$ cat config.mk
export PLATFORM = ihp-sg13g2
export DESIGN_NAME = svc_rv_soc_run_ctrl
export DESIGN_NICKNAME = d
export VERILOG_FILES = /design/src/rtl/svc_rv_soc_run_ctrl_pkg.sv /design/src/rtl/svc_rv_run_hold_cnt.sv /design/src/rtl/svc_rv_soc_run_ctrl.sv
export SDC_FILE = /design/constraint.sdc
export NUM_CORES = 1
export LEC_CHECK = 0
export ABC_AREA = 1
export BUFFER_PORTS_ARGS = -buffer_cell sg13g2_buf_2
export CAP_MARGIN = 30
export CORE_MARGIN = 17
export CORE_UTILIZATION = 50
export DETAILED_ROUTE_END_ITERATION = 12
export PLACE_DENSITY = 0.78
export SYNTH_ARGS = -nofsm -noshare
export SYNTH_HDL_FRONTEND = slang
export SYNTH_HIERARCHICAL = 1
export SYNTH_SLANG_ARGS = --single-unit
$ cat constraint.sdc
create_clock -name clk -period 2.4 [get_ports clk]
set_input_delay 0.48 -clock clk [delete_from_list [all_inputs] [get_ports clk]]
set_output_delay 0.48 -clock clk [all_outputs]
set_load 0.01 [all_outputs]
$ cat src/rtl/svc_rv_soc_run_ctrl_pkg.sv
// Shared types and sizing helpers for the RISC-V SoC run/halt sequencer.
package svc_rv_soc_run_ctrl_pkg;

   typedef enum logic [1:0] {
      IDLE = 2'd0,
      HOLD = 2'd1,
      RUN  = 2'd2,
      DONE = 2'd3
   } state_t;

   localparam int unsigned RST_CYCLES_DEFAULT = 4;
   localparam int unsigned HOLD_CNT_W         = $clog2(RST_CYCLES_DEFAULT + 1);

   // Hold-counter width for an arbitrary reset length, never narrower than 1 bit.
   function automatic int unsigned hold_cnt_w(input int unsigned rst_cycles);
      return (rst_cycles < 1) ? 1 : $clog2(rst_cycles + 1);
   endfunction

endpackage

$ cat src/rtl/svc_rv_run_hold_cnt.sv
// Down-counter that times the core reset hold; expired_o is high once it reaches zero.
module svc_rv_run_hold_cnt
   import svc_rv_soc_run_ctrl_pkg::*;
#(
   parameter int unsigned W        = HOLD_CNT_W,
   parameter int unsigned LOAD_VAL = RST_CYCLES_DEFAULT - 1
) (
   input  logic clk,
   input  logic rst_n,
   input  logic load_i,
   input  logic en_i,
   output logic expired_o
);

   localparam logic [W-1:0] LOAD_V = W'(LOAD_VAL);

   logic [W-1:0] cnt_q;
   logic [W-1:0] cnt_d;

   always_comb begin
      cnt_d = cnt_q;
      if (load_i) begin
         cnt_d = LOAD_V;
      end else if (en_i && (cnt_q != '0)) begin
         cnt_d = cnt_q - 1'b1;
      end
   end

   always_ff @(posedge clk or negedge rst_n) begin
      if (!rst_n) begin
         cnt_q <= '0;
      end else begin
         cnt_q <= cnt_d;
      end
   end

   assign expired_o = (cnt_q == '0);

endmodule

$ cat src/rtl/svc_rv_soc_run_ctrl.sv
// Run/halt sequencer: holds the SoC core in reset, runs it, and stops on ebreak, trap or watchdog.
module svc_rv_soc_run_ctrl
   import svc_rv_soc_run_ctrl_pkg::*;
#(
   parameter int unsigned     CNT_W        = 32,
   parameter int unsigned     RST_CYCLES   = RST_CYCLES_DEFAULT,
   parameter logic [CNT_W-1:0] TIMEOUT     = '0,
   parameter bit              AUTO_RESTART = 1'b0
) (
   input  logic             clk,
   input  logic             rst_n,
   input  logic             start,
   input  logic             abort,
   input  logic             core_ebreak,
   input  logic             core_trap,
   output logic             core_rst_n,
   output logic             busy,
   output logic             done,
   output logic             trapped,
   output logic             timed_out,
   output logic [CNT_W-1:0] cycles,
   output logic [CNT_W-1:0] run_count,
   output state_t           dbg_state
);

   localparam int unsigned     HOLD_W     = hold_cnt_w(RST_CYCLES);
   localparam logic [CNT_W-1:0] TIMEOUT_M1 = TIMEOUT - 1'b1;

   state_t            state_q, state_d;
   logic              core_rst_n_q, core_rst_n_d;
   logic              busy_q, busy_d;
   logic              done_q, done_d;
   logic              trapped_q, trapped_d;
   logic              timed_out_q, timed_out_d;
   logic [CNT_W-1:0]  cycles_q, cycles_d;
   logic [CNT_W-1:0]  run_count_q, run_count_d;
   logic              hold_load;
   logic              hold_expired;

   svc_rv_run_hold_cnt #(
      .W        (HOLD_W),
      .LOAD_VAL (RST_CYCLES - 1)
   ) u_hold_cnt (
      .clk       (clk),
      .rst_n     (rst_n),
      .load_i    (hold_load),
      .en_i      (state_q == HOLD),
      .expired_o (hold_expired)
   );

   always_comb begin
      state_d     = state_q;
      trapped_d   = trapped_q;
      timed_out_d = timed_out_q;
      cycles_d    = cycles_q;
      run_count_d = run_count_q;

      case (state_q)
         IDLE: begin
            if (!abort && start) begin
               state_d     = HOLD;
               cycles_d    = '0;
               trapped_d   = 1'b0;
               timed_out_d = 1'b0;
            end
         end
         HOLD: begin
            if (abort) begin
               state_d = IDLE;
            end else if (hold_expired) begin
               state_d = RUN;
            end
         end
         RUN: begin
            // Every RUN cycle counts, including the one that ends the run.
            if (cycles_q != '1) begin
               cycles_d = cycles_q + 1'b1;
            end
            if (abort) begin
               state_d = IDLE;
            end else if (core_trap) begin
               state_d   = DONE;
               trapped_d = 1'b1;
            end else if (core_ebreak) begin
               state_d     = DONE;
               run_count_d = run_count_q + 1'b1;
            end else if ((TIMEOUT != '0) && (cycles_q == TIMEOUT_M1)) begin
               state_d     = DONE;
               timed_out_d = 1'b1;
            end
         end
         DONE: begin
            if (abort) begin
               state_d = IDLE;
            end else if (start || (AUTO_RESTART && !trapped_q && !timed_out_q)) begin
               state_d     = HOLD;
               cycles_d    = '0;
               trapped_d   = 1'b0;
               timed_out_d = 1'b0;
            end
         end
         default: state_d = IDLE;
      endcase

      hold_load    = (state_d == HOLD) && (state_q != HOLD);
      core_rst_n_d = (state_d == RUN);
      busy_d       = (state_d == HOLD) || (state_d == RUN);
      done_d       = (state_d == DONE);
   end

   always_ff @(posedge clk or negedge rst_n) begin
      if (!rst_n) begin
         state_q      <= IDLE;
         core_rst_n_q <= 1'b0;
         busy_q       <= 1'b0;
         done_q       <= 1'b0;
         trapped_q    <= 1'b0;
         timed_out_q  <= 1'b0;
         cycles_q     <= '0;
         run_count_q  <= '0;
      end else begin
         state_q      <= state_d;
         core_rst_n_q <= core_rst_n_d;
         busy_q       <= busy_d;
         done_q       <= done_d;
         trapped_q    <= trapped_d;
         timed_out_q  <= timed_out_d;
         cycles_q     <= cycles_d;
         run_count_q  <= run_count_d;
      end
   end

   assign core_rst_n = core_rst_n_q;
   assign busy       = busy_q;
   assign done       = done_q;
   assign trapped    = trapped_q;
   assign timed_out  = timed_out_q;
   assign cycles     = cycles_q;
   assign run_count  = run_count_q;
   assign dbg_state  = state_q;

endmodule

# [Word-level counts from Yosys, hierarchy flattened]
# Cells that the tools add are included.
[classes] add_sub_neg=3 n_bitwise=2 eq_ne=14 reduce_logical=15 n_mux=23
[ops] op="32-bit 2-to-1 mux" count=4
[ops] op="32-bit one-hot mux with 3 select lines" count=1
[ops] op="32-bit by 1-bit adder with 32-bit output, second input constant" count=2
[ops] op="32-bit != test, second input constant" count=1
[ops] op="2-bit 2-to-1 mux" count=8
[ops] op="2-bit != test, second input constant" count=6
[ops] op="2-bit == test, second input constant" count=4
[ops] op="2-bit one-hot mux with 4 select lines" count=1
[ops] op="4-bit AND reduction" count=2
[ops] op="3-bit 2-to-1 mux" count=2
[ops] op="6-bit AND reduction" count=1
[ops] op="3-bit nonzero test" count=2
[ops] op="1-bit 2-to-1 mux" count=5
[ops] op="5-bit AND reduction" count=1
[ops] op="2-bit by 1-bit == test with 1-bit output, second input constant" count=2
[ops] op="2-bit nonzero test" count=2
[ops] op="1-bit logical AND" count=3
[ops] op="3-bit zero test" count=1
[ops] op="1-bit one-hot mux with 3 select lines" count=1
[ops] op="3-bit by 1-bit subtractor with 3-bit output, second input constant" count=1
[ops] op="2-bit zero test" count=1
[ops] op="2-bit by 1-bit != test with 1-bit output, second input constant" count=1
[ops] op="1-bit inverter" count=2
[ops] op="1-bit one-hot mux with 2 select lines" count=1
[ops] op="other kinds (2)" count=2
[totals] input_bits=6 ff_bits=74 out_inout_bits=71 word_cells=66

# [Depth between registers and ports, before layout]
# Gate-level depths: netlist of run 1.
[logic_depth] depth_word=7 ltp_mapped=19 ltp_nobuf=18

# [Hierarchy]
# Netlist of run 1, hierarchy kept.
[modules_own_cells] mod="svc_rv_soc_run_ctrl" n_inst=1 area_each_um2=6212.4 cells_per_inst=379
[modules_own_cells] mod="svc_rv_run_hold_cnt" n_inst=1 area_each_um2=264.9 cells_per_inst=17

# [Worst setup path before layout of run 1]
# No wires, ideal clock.
[synth_timing] path_kind="input-to-reg" from="input core_ebreak" to="register run_count_q[30] (netlist: run_count[30])" arrival_time_ns=2.395 setup_ns=0.124 stages=12 required_ns=2.276 path_slack_ns=-0.118 path_buffers=0 cell_sequence="inv_1 > nor4_2 > nand4_1 > nor3_1 > nand4_1 > nor3_1 > nand4_1 > nor3_1 > nand4_1 > nor3_1 > nand2_1 > xnor2_1"
[synth_via] elab_chain_cells=1
[synth_lines] item="start, declared" line="svc_rv_soc_run_ctrl.sv:14" rtl="input logic core_ebreak,"
[synth_lines] item="4-bit AND reduction (no source line)"
[synth_lines] item="end signal, assigned" line="svc_rv_soc_run_ctrl.sv:129" rtl="run_count_q <= run_count_d;"
[synth_lines] item="end, declared" line="svc_rv_soc_run_ctrl.sv:36" rtl="logic [CNT_W-1:0] run_count_q, run_count_d;"
# No other way between the ends.
# A chain may end at the register's enable or synchronous reset.

# [Worst setup path in the final report of run 1]
[layout_timing] from="register cycles_q[1] (netlist: cycles[1])" to="register cycles_q[12] (netlist: cycles[12])"
[layout_via] elab_chain_cells=3
[layout_lines] item="start, declared" line="svc_rv_soc_run_ctrl.sv:35" rtl="logic [CNT_W-1:0] cycles_q, cycles_d;"
[layout_lines] item="start signal, assigned" line="svc_rv_soc_run_ctrl.sv:128" rtl="cycles_q <= cycles_d;"
[layout_lines] item="32-bit by 1-bit adder with 32-bit output or 32-bit != test (tied branches)" line="svc_rv_soc_run_ctrl.sv:77, svc_rv_soc_run_ctrl.sv:76"
[layout_lines] item="32-bit 2-to-1 mux or 2-bit != test (tied branches)"
[layout_lines] item="32-bit one-hot mux with 3 select lines or 5-bit AND reduction (tied branches)"
# Parallel ways exist; a longest one is shown, timed or not. The select of a mux whose other input is x is not followed.

==> summary.txt, run 1 <==
Worst setup path
  • Crit start category: register
  • Data arrival time of the worst path: 2520 ps
  • Type of the worst setup path: reg2reg
  • Critical-path maximum fanout: 8
  • Required @ worst endpoint: 2610 ps
  • CP Capture Type: register

Place
  • Placed cells: 516
  • Final Wtd Congestion: 0.536
  • Post-place setup slack: -52.2 ps
  • Half-perimeter wire length of the detailed placement result: 9080 µm
  • Port Buf Inserts: 75

Run status
  • Result of the run: finished, violations left
  • Violations in the final reports: max-fanout violations

Clocking
  • Source-to-sink clock delay at the later pin of the worst-skew pair: 340 ps
  • CTS tree: done
  • Hold bufs inserted after CTS: 0
  • # clock sinks: 73
  • Max H-tree Level: 4
  • Clock root buffer: sg13g2_buf_4
  • Clock transition time at the flip-flop clock pins of the worst setup and hold paths: 30 ps
  • CTS buffer count: 17
  • Bufs on Longest Clock Path: 2

STA
  • Final-report setup violation count: 0
  • Setup repair after global routing missed its margin: true
  • Minimum clock period: 2310 ps
  • Slew Limit Fails: 0
  • Hold violation count in the final report: 0
  • Worst setup margin: 92.6 ps
  • Maximum clock rate: 0.433 GHz
  • Tightest slew margin relative to the limit: 83.5%
  • Actual slew at the worst max-slew pin: 413 ps
  • Worst Clk Skew: 8.87 ps
  • Pins over their fanout limit: 1
  • Period utilization: 96.1%

Floorplanning
  • # rows: 29
  • IO Pins: 77
  • Area of the core: 12400 µm²
  • Die Span Y: 148 µm
  • Number of tap cells added at floorplan: 0
  • DIE AREA: 21900 µm²
  • Effective utilization at floorplan: 52.2%
  • Floorplan die width: 148 µm

Detailed routing
  • Per-cell via count in the routed design: 5.53
  • Total vias in the final route: 3114
  • WL per Instance: 21.2 µm
  • Number of nets with antenna violations after routing: 0
  • Initial DRC count: 159
  • Post-Route WL: 11900 µm
  • Number of detailed-routing iterations run before antenna repair: 6
  • DRC violation count after routing: 0

Yosys
  • Portion of synthesized cell area occupied by the leading cell type: 55.2%
  • Biggest area contributors in the synthesized netlist: sg13g2_dfrbpq_1 55%, sg13g2_nand2_1 8.0%, sg13g2_nand3_1 7.7%, sg13g2_xnor2_1 5.2%, sg13g2_inv_1 4.8%
  • Post-Syn Area per Cell: 16.4 µm²
  • Post-synthesis cell area: 6480 µm²
  • Yosys warning count: 4
  • #FFs+latches synth: 73
  • Gate Count Post-Synth: 396
  • Part of the Yosys area used for sequential elements: 55.2%
  • Post-synthesis cell type count: 27
  • Synthesized net count: 402
  • Cell type contributing the most total cell area after synthesis: sg13g2_dfrbpq_1

Global route
  • Number of global-route vias before repair: 3058
  • First-pass GRT wire length: 18700 µm
  • Initial antenna violation count: 0
  • Overflow left after global routing: 0
  • Pin count of the biggest net entering global routing: 17
  • Total Routing Usage GR: 7.47%

Finish
  • Final instance count without filler cells: 563
  • Share of final-layout standard cells stronger than drive strength 1: 24.0%
  • Most frequent cells in the layout: 82 x sg13g2_buf_2, 69 x sg13g2_buf_1, 68 x sg13g2_nand2_1
  • Synthesis-to-layout area growth: 25.5%
  • Nets: 564
  • Antenna diodes: 0
  • Most common cell after layout, fill and taps aside: sg13g2_buf_2
  • Finished Core Util: 65.4%

Hold path
  • Worst min-delay path class: reg2reg

Power and ir drop
  • Worst vdd ir: 4.13 mV
  • Pwr/cell area: 346 nW/µm²
  • Power consumption: 0.00281 W
  • Leakage power: 313 nW

Job
  • Max-cap violations: 0
-- through the flow --
step | setup TNS [ps] | area [µm²] | hold slack, ps
finish | 0 | 8130 | 291
global route | -4790 | 8130 | 314
CTS | 0 | 7880 | 295
detailed placement | -94.7 | 7440 | 283
global placement | 0 | 7440 | 277
floorplan | -1560 | 6500 | 263
-- state kept, by name, summed over array words and instances, names as in the netlist --
register          cells
core_rst_n            1
trapped               1
u_hold_cnt/cnt_q      3
dbg_state             2
done                  1
cycles               32
run_count            32
busy                  1
-- synth_stat cells --
master           instances
sg13g2_a21o_1            1
sg13g2_a21oi_1          15
sg13g2_a22oi_1           2
sg13g2_and2_1            2
sg13g2_buf_1             4
sg13g2_buf_4             3
sg13g2_buf_8             3
sg13g2_dfrbpq_1         73
sg13g2_inv_1            57
sg13g2_nand2_1          71
sg13g2_nand2_2           3
sg13g2_nand2b_1         15
sg13g2_nand2b_2          1
sg13g2_nand3_1          55
sg13g2_nand3b_1          1
sg13g2_nand4_1          13
sg13g2_nor2_1           10
sg13g2_nor2_2            4
sg13g2_nor2b_1           6
sg13g2_nor3_1           11
sg13g2_nor3_2            5
sg13g2_nor4_1            2
sg13g2_nor4_2            1
sg13g2_o21ai_1           6
sg13g2_tielo             1
sg13g2_xnor2_1          23
sg13g2_xor2_1            8
-- what timing repair did --
| item | in CTS | in global routing |
|---|---|---|
| setup buffers | 0 | 24 |
| pin swaps | 2 | 14 |
| setup endpoints to repair | 2 | 37 |
| resized for setup | 1 | 22 |
-- layer usage --
metal   routed length [µm]  GRT usage [%]  share of wire, %  vias up
Metal1                   -              -                 -     1665
Metal5                   0              0                 0        -
Metal2                6360           18.3                53     1399
Metal3                5400           12.3                45       50
Metal4                 160              0               1.3        0
-- logic make-up (layout without fill, tap and decap cells) --
family,count (synthesis),after routing,synth area share (%)
other cells,1,1,0.112
buf+inv,67,234,7.00
flops,73,73,55.2
simple gates,200,200,27.3
compound gates,24,24,3.47
xor+xnor,31,31,6.95
-- cell type report --
type | instances | area, µm²
Sequential cell | 73 | 3590
Tie cell | 1 | 7.26
Inverter | 57 | 318
Multi-Input combinational cell | 255 | 2510
Timing Repair Buffer | 153 | 1270
Fill cell | 632 | 4290
Clock buffer | 17 | 392
Clock inverter | 7 | 38.1
-- power breakdown --
group          switching, W  total, W  internal, W
registers         0.0000285   0.00174      0.00171
clock network      0.000335  0.000846     0.000511
logic              0.000136  0.000220    0.0000838
total              0.000499   0.00281      0.00231
-- path summary, 6_finish.rpt --
kind	start	endpoint	slack [ps]	cells after the start
setup / recovery	cycles[1]$_DFFE_PN0P_	cycles[12]$_DFFE_PN0P_	90	19
hold reg to reg	u_hold_cnt/cnt_q[2]$_DFFE_PN0P_	u_hold_cnt/cnt_q[2]$_DFFE_PN0P_	290	2
hold / removal	u_hold_cnt/cnt_q[2]$_DFFE_PN0P_	u_hold_cnt/cnt_q[2]$_DFFE_PN0P_	290	2
max in group asynchronous	rst_n	cycles[27]$_DFFE_PN0P_	1360	4
setup reg to reg	cycles[1]$_DFFE_PN0P_	cycles[12]$_DFFE_PN0P_	90	19
min in group asynchronous	rst_n	run_count[13]$_DFFE_PN0P_	360	1
-- worst max-delay path: stages (launching register included) --
cell and delay (ps):
sg13g2_dfrbpq_2 190, sg13g2_nand2_2 70, sg13g2_nor2_2 80, sg13g2_nand2_2 60
sg13g2_nor2_2 70, sg13g2_nand3_1 110, sg13g2_nor3_2 100, sg13g2_nand4_1 150
sg13g2_nor3_2 110, sg13g2_nand4_1 150, sg13g2_nor3_2 150, sg13g2_nand3_1 150
sg13g2_nor3_2 100, sg13g2_nand3_1 120, sg13g2_nor3_2 100, sg13g2_nand3_1 130
sg13g2_nand2_2 100, sg13g2_buf_4 140, sg13g2_nand3_1 70, sg13g2_nand2_1 40
No activity file was read; power rests on OpenSTA's default activity.
==> run 2, diff against run 1 <==
CORE_MARGIN = default   (was 17)
CORE_UTILIZATION = 55   (was 50)
PLACE_DENSITY = 0.81   (was 0.78)
clock period = 2.3 ns   (was 2.4 ns; I/O delays follow)
==> run 2 against run 1 <==
The flow finishes with violations (max-fanout violations, negative setup slack). Maximum frequency fell by 0.67%. Largest power group unchanged. Combinational power up 12%. Final area increased by 2.7%. Flip-flop and latch count unchanged. Clock skew down 5.4 ps. Final cell count increased by 3.4%.
==> summary.txt, run 2 (synthesis results as in run 1) <==
Run status
  • Result of the run: finished, violations left (unchanged)
  • Violations in the final reports: max-fanout violations, negative setup slack (was max-fanout violations)

Floorplanning
  • Die Span Y: 144 µm (was 148 µm)
  • IO Pins: 77 (unchanged)
  • DIE AREA: 20600 µm² (was 21900 µm²)
  • Effective utilization at floorplan: 56.7% (was 52.2%)
  • Floorplan die width: 144 µm (was 148 µm)
  • Number of tap cells added at floorplan: 0 (unchanged)
  • # rows: 28 (was 29)
  • Area of the core: 11400 µm² (was 12400 µm²)

Worst setup path
  • Type of the worst setup path: reg2reg (unchanged)
  • Crit start category: register (unchanged)
  • Register-to-register setup slack: -20 ps (was 90 ps)
  • Critical-path maximum fanout: 8 (unchanged)
  • Data arrival time of the worst path: 2540 ps (was 2520 ps)
  • Worst reg2reg startpoint: cycles[1]$_DFFE_PN0P_ (unchanged)
  • RR Endpoint: cycles[3]$_DFFE_PN0P_ (was cycles[12]$_DFFE_PN0P_)
  • Required @ worst endpoint: 2520 ps (was 2610 ps)
  • CP Capture Type: register (unchanged)
  • FF-to-FF path depth: 20 (was 19)

Finish
  • Most common cell after layout, fill and taps aside: sg13g2_buf_1 (was sg13g2_buf_2)
  • Most frequent cells in the layout: 89 x sg13g2_buf_1, 79 x sg13g2_buf_2, 69 x sg13g2_nand2_1 (was 82 x sg13g2_buf_2, 69 x sg13g2_buf_1, 68 x sg13g2_nand2_1)
  • Nets: 575 (was 564)
  • Antenna diodes: 0 (unchanged)
  • Design area: 8340 µm² (was 8130 µm²)
  • Final instance count without filler cells: 582 (was 563)
  • Share of final-layout standard cells stronger than drive strength 1: 23.7% (was 24.0%)
  • Synthesis-to-layout area growth: 28.8% (was 25.5%)
  • Number of inserted filler cells in the final layout: 518 (was 632)

Hold path
  • Worst hold path depth: 1 (was 2)
  • Hold Crit Start: run_count[17]$_DFFE_PN0P_ (was u_hold_cnt/cnt_q[2]$_DFFE_PN0P_)
  • Worst min-delay path class: reg2reg (unchanged)
  • Worst hold endpoint: run_count[17]$_DFFE_PN0P_ (was u_hold_cnt/cnt_q[2]$_DFFE_PN0P_)

Place
  • Placed inst area: 7480 µm² (was 7440 µm²)
  • Post-place setup slack: -114 ps (was -52.2 ps)
  • Half-perimeter wire length of the detailed placement result: 9210 µm (was 9080 µm)
  • Placed cells: 514 (was 516)
  • Port Buf Inserts: 75 (unchanged)
  • Final Wtd Congestion: 0.519 (was 0.536)

Clocking
  • Clock root buffer: sg13g2_buf_4 (unchanged)
  • Max H-tree Level: 4 (unchanged)
  • # clock sinks: 73 (unchanged)
  • CTS tree: done (unchanged)
  • CTS buffer count: 17 (unchanged)
  • Bufs on Longest Clock Path: 2 (unchanged)
  • Clock transition time at the flip-flop clock pins of the worst setup and hold paths: 30 ps (about the same)
  • Source-to-sink clock delay at the later pin of the worst-skew pair: 330 ps (was 340 ps)
  • Hold bufs inserted after CTS: 0 (unchanged)

STA
  • Final-report setup violation count: 10 (was 0)
  • Hold violation count in the final report: 0 (unchanged)
  • Minimum clock period: 2320 ps (was 2310 ps)
  • Setup repair after global routing missed its margin: true (unchanged)
  • Worst setup margin: -22.9 ps (was 92.6 ps)
  • Maximum clock rate: 0.430 GHz (was 0.433 GHz)
  • Actual slew at the worst max-slew pin: 412 ps (was 413 ps)
  • Tightest slew margin relative to the limit: 83.6% (was 83.5%)
  • Slew Limit Fails: 0 (unchanged)
  • Pins over their fanout limit: 1 (unchanged)
  • Period utilization: 101% (was 96.1%)
  • Worst Clk Skew: 3.43 ps (was 8.87 ps)

Detailed routing
  • WL per Instance: 21.1 µm (was 21.2 µm)
  • Number of detailed-routing iterations run before antenna repair: 4 (was 6)
  • Total vias in the final route: 3205 (was 3114)
  • Post-Route WL: 12300 µm (was 11900 µm)
  • Number of nets with antenna violations after routing: 0 (unchanged)
  • Initial DRC count: 146 (was 159)
  • Per-cell via count in the routed design: 5.51 (was 5.53)
  • DRC violation count after routing: 0 (unchanged)

Power and ir drop
  • Power consumption: 0.00298 W (was 0.00281 W)
  • Pwr/cell area: 357 nW/µm² (was 346 nW/µm²)
  • Leakage power: 246 nW (was 313 nW)
  • Worst vdd ir: 4.81 mV (was 4.13 mV)

Global route
  • First-pass GRT wire length: 19000 µm (was 18700 µm)
  • Pin count of the biggest net entering global routing: 17 (unchanged)
  • Overflow left after global routing: 0 (unchanged)
  • Number of global-route vias before repair: 3082 (was 3058)
  • Total Routing Usage GR: 8.19% (was 7.47%)
  • Initial antenna violation count: 0 (unchanged)

Job
  • Max-cap violations: 0 (unchanged)
==> run 2: cell count changes in the layout (fill, tap and decap cells not counted) <==
cell and change:
sg13g2_inv_2 +2, sg13g2_buf_8 +2, sg13g2_buf_16 +1, sg13g2_buf_4 -1
sg13g2_nor3_2 +3, sg13g2_nand2_2 -1, sg13g2_inv_1 -2, sg13g2_buf_2 -3
sg13g2_nand2_1 +1, sg13g2_nor3_1 -3, sg13g2_buf_1 +20
==> run 2: layer usage <==
metal	vias up	GRT usage [%]	wire, µm
Metal1	1697	-	-
Metal2	1439	22.2	7000
Metal3	69	11.8	4860
Metal4	0	0	397
Metal5	-	0	0
==> run 2: power by group <==
group / total (W) / switching (W) / internal (W)
clock network: 0.000923 / 0.000351 / 0.000572
registers: 0.00181 / 0.0000236 / 0.00179
logic: 0.000246 / 0.000147 / 0.0000988
total: 0.00298 / 0.000521 / 0.00246
==> run 2: worst max path at each step <==
stage	slack, ps	end	startpoint
finish	-20	cycles[3]$_DFFE_PN0P_	cycles[1]$_DFFE_PN0P_
global placement	-70	run_count[31]$_DFFE_PN0P_	core_ebreak
floorplan	-150	cycles[3]$_DFFE_PN0P_	cycles[1]$_DFFE_PN0P_
detailed placement	-110	run_count[31]$_DFFE_PN0P_	core_ebreak
CTS	1	run_count[30]$_DFFE_PN0P_	run_count[0]$_DFFE_PN0P_
global route	-260	cycles[6]$_DFFE_PN0P_	cycles[1]$_DFFE_PN0P_
==> run 2: per-stage QoR <==
step	TNS (ps)	util [%]	hold slack, ps
floorplan	-4680	-	263
global placement	-102	65.4	275
detailed placement	-197	65.4	287
CTS	0	70.7	299
global route	-7390	73.0	305
finish	-145	73.0	300
==> run 2: worst max-delay path: stages, from the launching register on <==
cell and delay (ps):
sg13g2_dfrbpq_2 190, sg13g2_nand2_2 60, sg13g2_nor2_2 70, sg13g2_nand2_2 60, sg13g2_nor2_2 60, sg13g2_nand3_1 100, sg13g2_nor3_2 100, sg13g2_nand4_1 150
sg13g2_nor3_2 120, sg13g2_nand4_1 170, sg13g2_nor3_2 130, sg13g2_nand3_1 150, sg13g2_nor3_2 100, sg13g2_nand3_1 120, sg13g2_nor3_2 100, sg13g2_nand3_1 130
sg13g2_nand2_2 120, sg13g2_buf_8 100, sg13g2_buf_16 70, sg13g2_nand3_1 70, sg13g2_nand2_1 40
==> run 2: what timing repair did <==
item                       CTS  global route
pin swaps                   11            17
setup endpoints to repair    5            39
setup buffers               11            27
resized for setup            3            17
==> run 2: area by class of cell <==
class / instances / area [µm²] / share of cell area (%)
clock inverter: 7 / 38.1 / 0.457
multi-input combinational: 255 / 2530 / 30.3
clock buffer: 25 / 450 / 5.39
tie: 1 / 7.26 / 0.0870
timing repair buffer: 164 / 1410 / 16.9
sequential: 73 / 3590 / 43.0
inverter: 57 / 321 / 3.85
==> run 3, diff against run 2 <==
CORE_ASPECT_RATIO = 1.4   (was default)
PLACE_DENSITY = 0.87   (was 0.81)
REMOVE_ABC_BUFFERS = 1   (was default)
==> run 3 against run 2 <==
The run still ends with max-fanout violations, negative setup slack unresolved. Die area increased by 0.53%. First-iteration DRC count increased by 42%. Clock skew barely moved. Final cell count increased by 1.9%. Final area is 0.96% higher. Largest cell class unchanged. Largest power group unchanged.
==> summary.txt, run 3 (synthesis results as in run 1) <==
Clocking
  • Clock transition time at the flip-flop clock pins of the worst setup and hold paths: 30 ps (about the same)
  • CTS tree: done (unchanged)
  • Clock root buffer: sg13g2_buf_4 (unchanged)
  • Hold bufs inserted after CTS: 0 (unchanged)
  • # clock sinks: 73 (unchanged)
  • Max H-tree Level: 4 (unchanged)
  • CTS buffer count: 17 (unchanged)
  • Bufs on Longest Clock Path: 2 (unchanged)
  • Source-to-sink clock delay at the later pin of the worst-skew pair: 330 ps (about the same)

Power and ir drop
  • Pwr/cell area: 347 nW/µm² (was 357 nW/µm²)
  • Worst vdd ir: 7.12 mV (was 4.81 mV)
  • Leakage power: 243 nW (was 246 nW)
  • Power consumption: 0.00292 W (was 0.00298 W)

Detailed routing
  • Detailed-routing wirelength on Metal2: 8040 µm (was 7000 µm)
  • Per-cell via count in the routed design: 5.58 (was 5.51)
  • Initial DRC count: 207 (was 146)
  • Number of detailed-routing iterations run before antenna repair: 6 (was 4)
  • Top routing layer in use: Metal4 (unchanged)
  • WL per Instance: 22.6 µm (was 21.1 µm)
  • Routed length on Metal3: 4700 µm (was 4860 µm)
  • Number of nets with antenna violations after routing: 0 (unchanged)
  • Post-Route WL: 13400 µm (was 12300 µm)
  • DRC violation count after routing: 0 (unchanged)
  • Routed length on Metal4: 656 µm (was 397 µm)
  • Total vias in the final route: 3311 (was 3205)

Finish
  • Most common cell after layout, fill and taps aside: sg13g2_buf_1 (unchanged)
  • Synthesis-to-layout area growth: 30.1% (was 28.8%)
  • Final instance count without filler cells: 593 (was 582)
  • Most frequent cells in the layout: 98 x sg13g2_buf_1, 80 x sg13g2_buf_2, 69 x sg13g2_nand2_1 (was 89 x sg13g2_buf_1, 79 x sg13g2_buf_2, 69 x sg13g2_nand2_1)
  • Share of final-layout standard cells stronger than drive strength 1: 23.3% (was 23.7%)
  • Nets: 594 (was 575)
  • Antenna diodes: 0 (unchanged)

Worst setup path
  • Type of the worst setup path: reg2reg (unchanged)
  • CP Capture Type: register (unchanged)
  • Critical-path maximum fanout: 3 (was 8)
  • Data arrival time of the worst path: 2640 ps (was 2540 ps)
  • Count of buffer and inverter cells on the critical path: 21 (was 2)
  • Most common cell on crit path: sg13g2_buf_1
  • Delay of the slowest critical-path stage: 200 ps (was 190 ps)
  • Kind of cell with the highest combined delay on the critical path: buffers and inverters (was simple AND/OR/NAND/NOR gates)
  • Crit start category: register (unchanged)
  • Required @ worst endpoint: 2510 ps (was 2520 ps)
  • Slowest stage cell, crit path: sg13g2_dfrbpq_2 (unchanged)

Job
  • Max-cap violations: 0 (unchanged)

Floorplanning
  • # rows: 33 (was 28)
  • Die Span Y: 163 µm (was 144 µm)
  • IO Pins: 77 (unchanged)
  • Number of tap cells added at floorplan: 0 (unchanged)
  • Effective utilization at floorplan: 56.9% (was 56.7%)
  • Area of the core: 11400 µm² (about the same)
  • Floorplan die width: 127 µm (was 144 µm)
  • DIE AREA: 20700 µm² (was 20600 µm²)

Hold path
  • Worst min-delay path class: reg2reg (unchanged)

Global route
  • Initial antenna violation count: 0 (unchanged)
  • Total Routing Usage GR: 8.85% (was 8.19%)
  • Number of global-route vias before repair: 3163 (was 3082)
  • First-pass GRT wire length: 20300 µm (was 19000 µm)
  • Pin count of the biggest net entering global routing: 17 (unchanged)
  • Overflow left after global routing: 0 (unchanged)

STA
  • Tightest slew margin relative to the limit: 83.7% (was 83.6%)
  • Hold violation count in the final report: 0 (unchanged)
  • Pins over their fanout limit: 1 (unchanged)
  • Final-report setup violation count: 23 (was 10)
  • Maximum clock rate: 0.412 GHz (was 0.430 GHz)
  • Post-route worst hold slack: 296 ps (was 300 ps)
  • Worst Clk Skew: 3.91 ps (was 3.43 ps)
  • Setup repair after global routing missed its margin: true (unchanged)
  • Minimum clock period: 2430 ps (was 2320 ps)
  • Actual slew at the worst max-slew pin: 410 ps (was 412 ps)
  • Period utilization: 105% (was 101%)
  • Worst setup margin: -126 ps (was -22.9 ps)
  • Slew Limit Fails: 0 (unchanged)

Run status
  • Result of the run: finished, violations left (unchanged)
  • Violations in the final reports: max-fanout violations, negative setup slack (unchanged)

Place
  • Half-perimeter wire length of the detailed placement result: 9480 µm (was 9210 µm)
  • Placed cells: 525 (was 514)
  • Port Buf Inserts: 75 (unchanged)
  • Final Wtd Congestion: 0.503 (was 0.519)
==> run 3: changes by cell type in the layout (fill, tap and decap cells not counted), sizes merged <==
cell  delta
buf     +11
==> run 3: per-layer routing <==
layer   vias to the layer above  global-route usage, %
Metal1                     1732                      -
Metal2                     1491                   25.5
Metal3                       88                   11.3
Metal4                        0                  0.435
Metal5                        -                      0
==> run 3: timing repair <==
| action | in CTS | in global routing |
|---|---|---|
| setup endpoints to repair | 28 | 39 |
| setup buffers | 17 | 32 |
| pin swaps | 7 | 17 |
| resized for setup | 7 | 18 |
==> run 3: through the flow <==
stage                     setup WS [ps]  TNS, ps  area, µm²  utilization, %
final                              -126     -447       8420            74.1
after global routing               -330    -8360       8420            74.1
after CTS                         -44.6     -108       8160            71.7
after detailed placement           -166    -1100       7570            66.5
after global placement            -21.0    -31.8       7570            66.5
after floorplan                    -553   -10580       6330               -
==> run 3: final cells by class <==
type                            instances  area [µm²]
Clock inverter                          7        38.1
Multi-Input combinational cell        255        2530
Clock buffer                           17         392
Sequential cell                        73        3590
Inverter                               57         314
Tie cell                                1        7.26
Timing Repair Buffer                  183        1550
Fill cell                             485        2950
==> run 3: power by group <==
group | switching [W] | internal (W)
combinational | 0.000148 | 0.0000988
sequential | 0.0000237 | 0.00179
clock | 0.000336 | 0.000533
==> run 3: path summary, 6_finish.rpt <==
check,depth (start not counted),end,slack [ps],start
min in group asynchronous,1,run_count[17]$_DFFE_PN0P_,380,rst_n
worst max-delay path,27,run_count[9]$_DFFE_PN0P_,-130,run_count[2]$_DFFE_PN0P_
worst min-delay path,2,u_hold_cnt/cnt_q[2]$_DFFE_PN0P_,300,u_hold_cnt/cnt_q[2]$_DFFE_PN0P_
worst min register to register,2,u_hold_cnt/cnt_q[2]$_DFFE_PN0P_,300,u_hold_cnt/cnt_q[2]$_DFFE_PN0P_
max in group asynchronous,3,cycles[27]$_DFFE_PN0P_,1360,rst_n
worst max register to register,27,run_count[9]$_DFFE_PN0P_,-130,run_count[2]$_DFFE_PN0P_
==> run 3: worst reg2reg max path, stage delays in order (launching register included) <==
cell and delay (ps):
sg13g2_dfrbpq_2 200, sg13g2_nand2_2 50, sg13g2_nor2_2 70, sg13g2_nand4_1 170
sg13g2_buf_1 120, sg13g2_nor3_2 100, sg13g2_buf_1 90, sg13g2_buf_1 60
sg13g2_buf_1 60, sg13g2_buf_1 60, sg13g2_buf_1 60, sg13g2_buf_1 70
sg13g2_buf_1 90, sg13g2_buf_1 90, sg13g2_buf_1 80, sg13g2_buf_1 90
sg13g2_buf_1 70, sg13g2_buf_1 70, sg13g2_buf_1 90, sg13g2_buf_1 80
sg13g2_buf_1 70, sg13g2_buf_1 70, sg13g2_buf_1 70, sg13g2_buf_1 60
sg13g2_buf_1 60, sg13g2_buf_1 80, sg13g2_nand2_2 50, sg13g2_xnor2_1 90
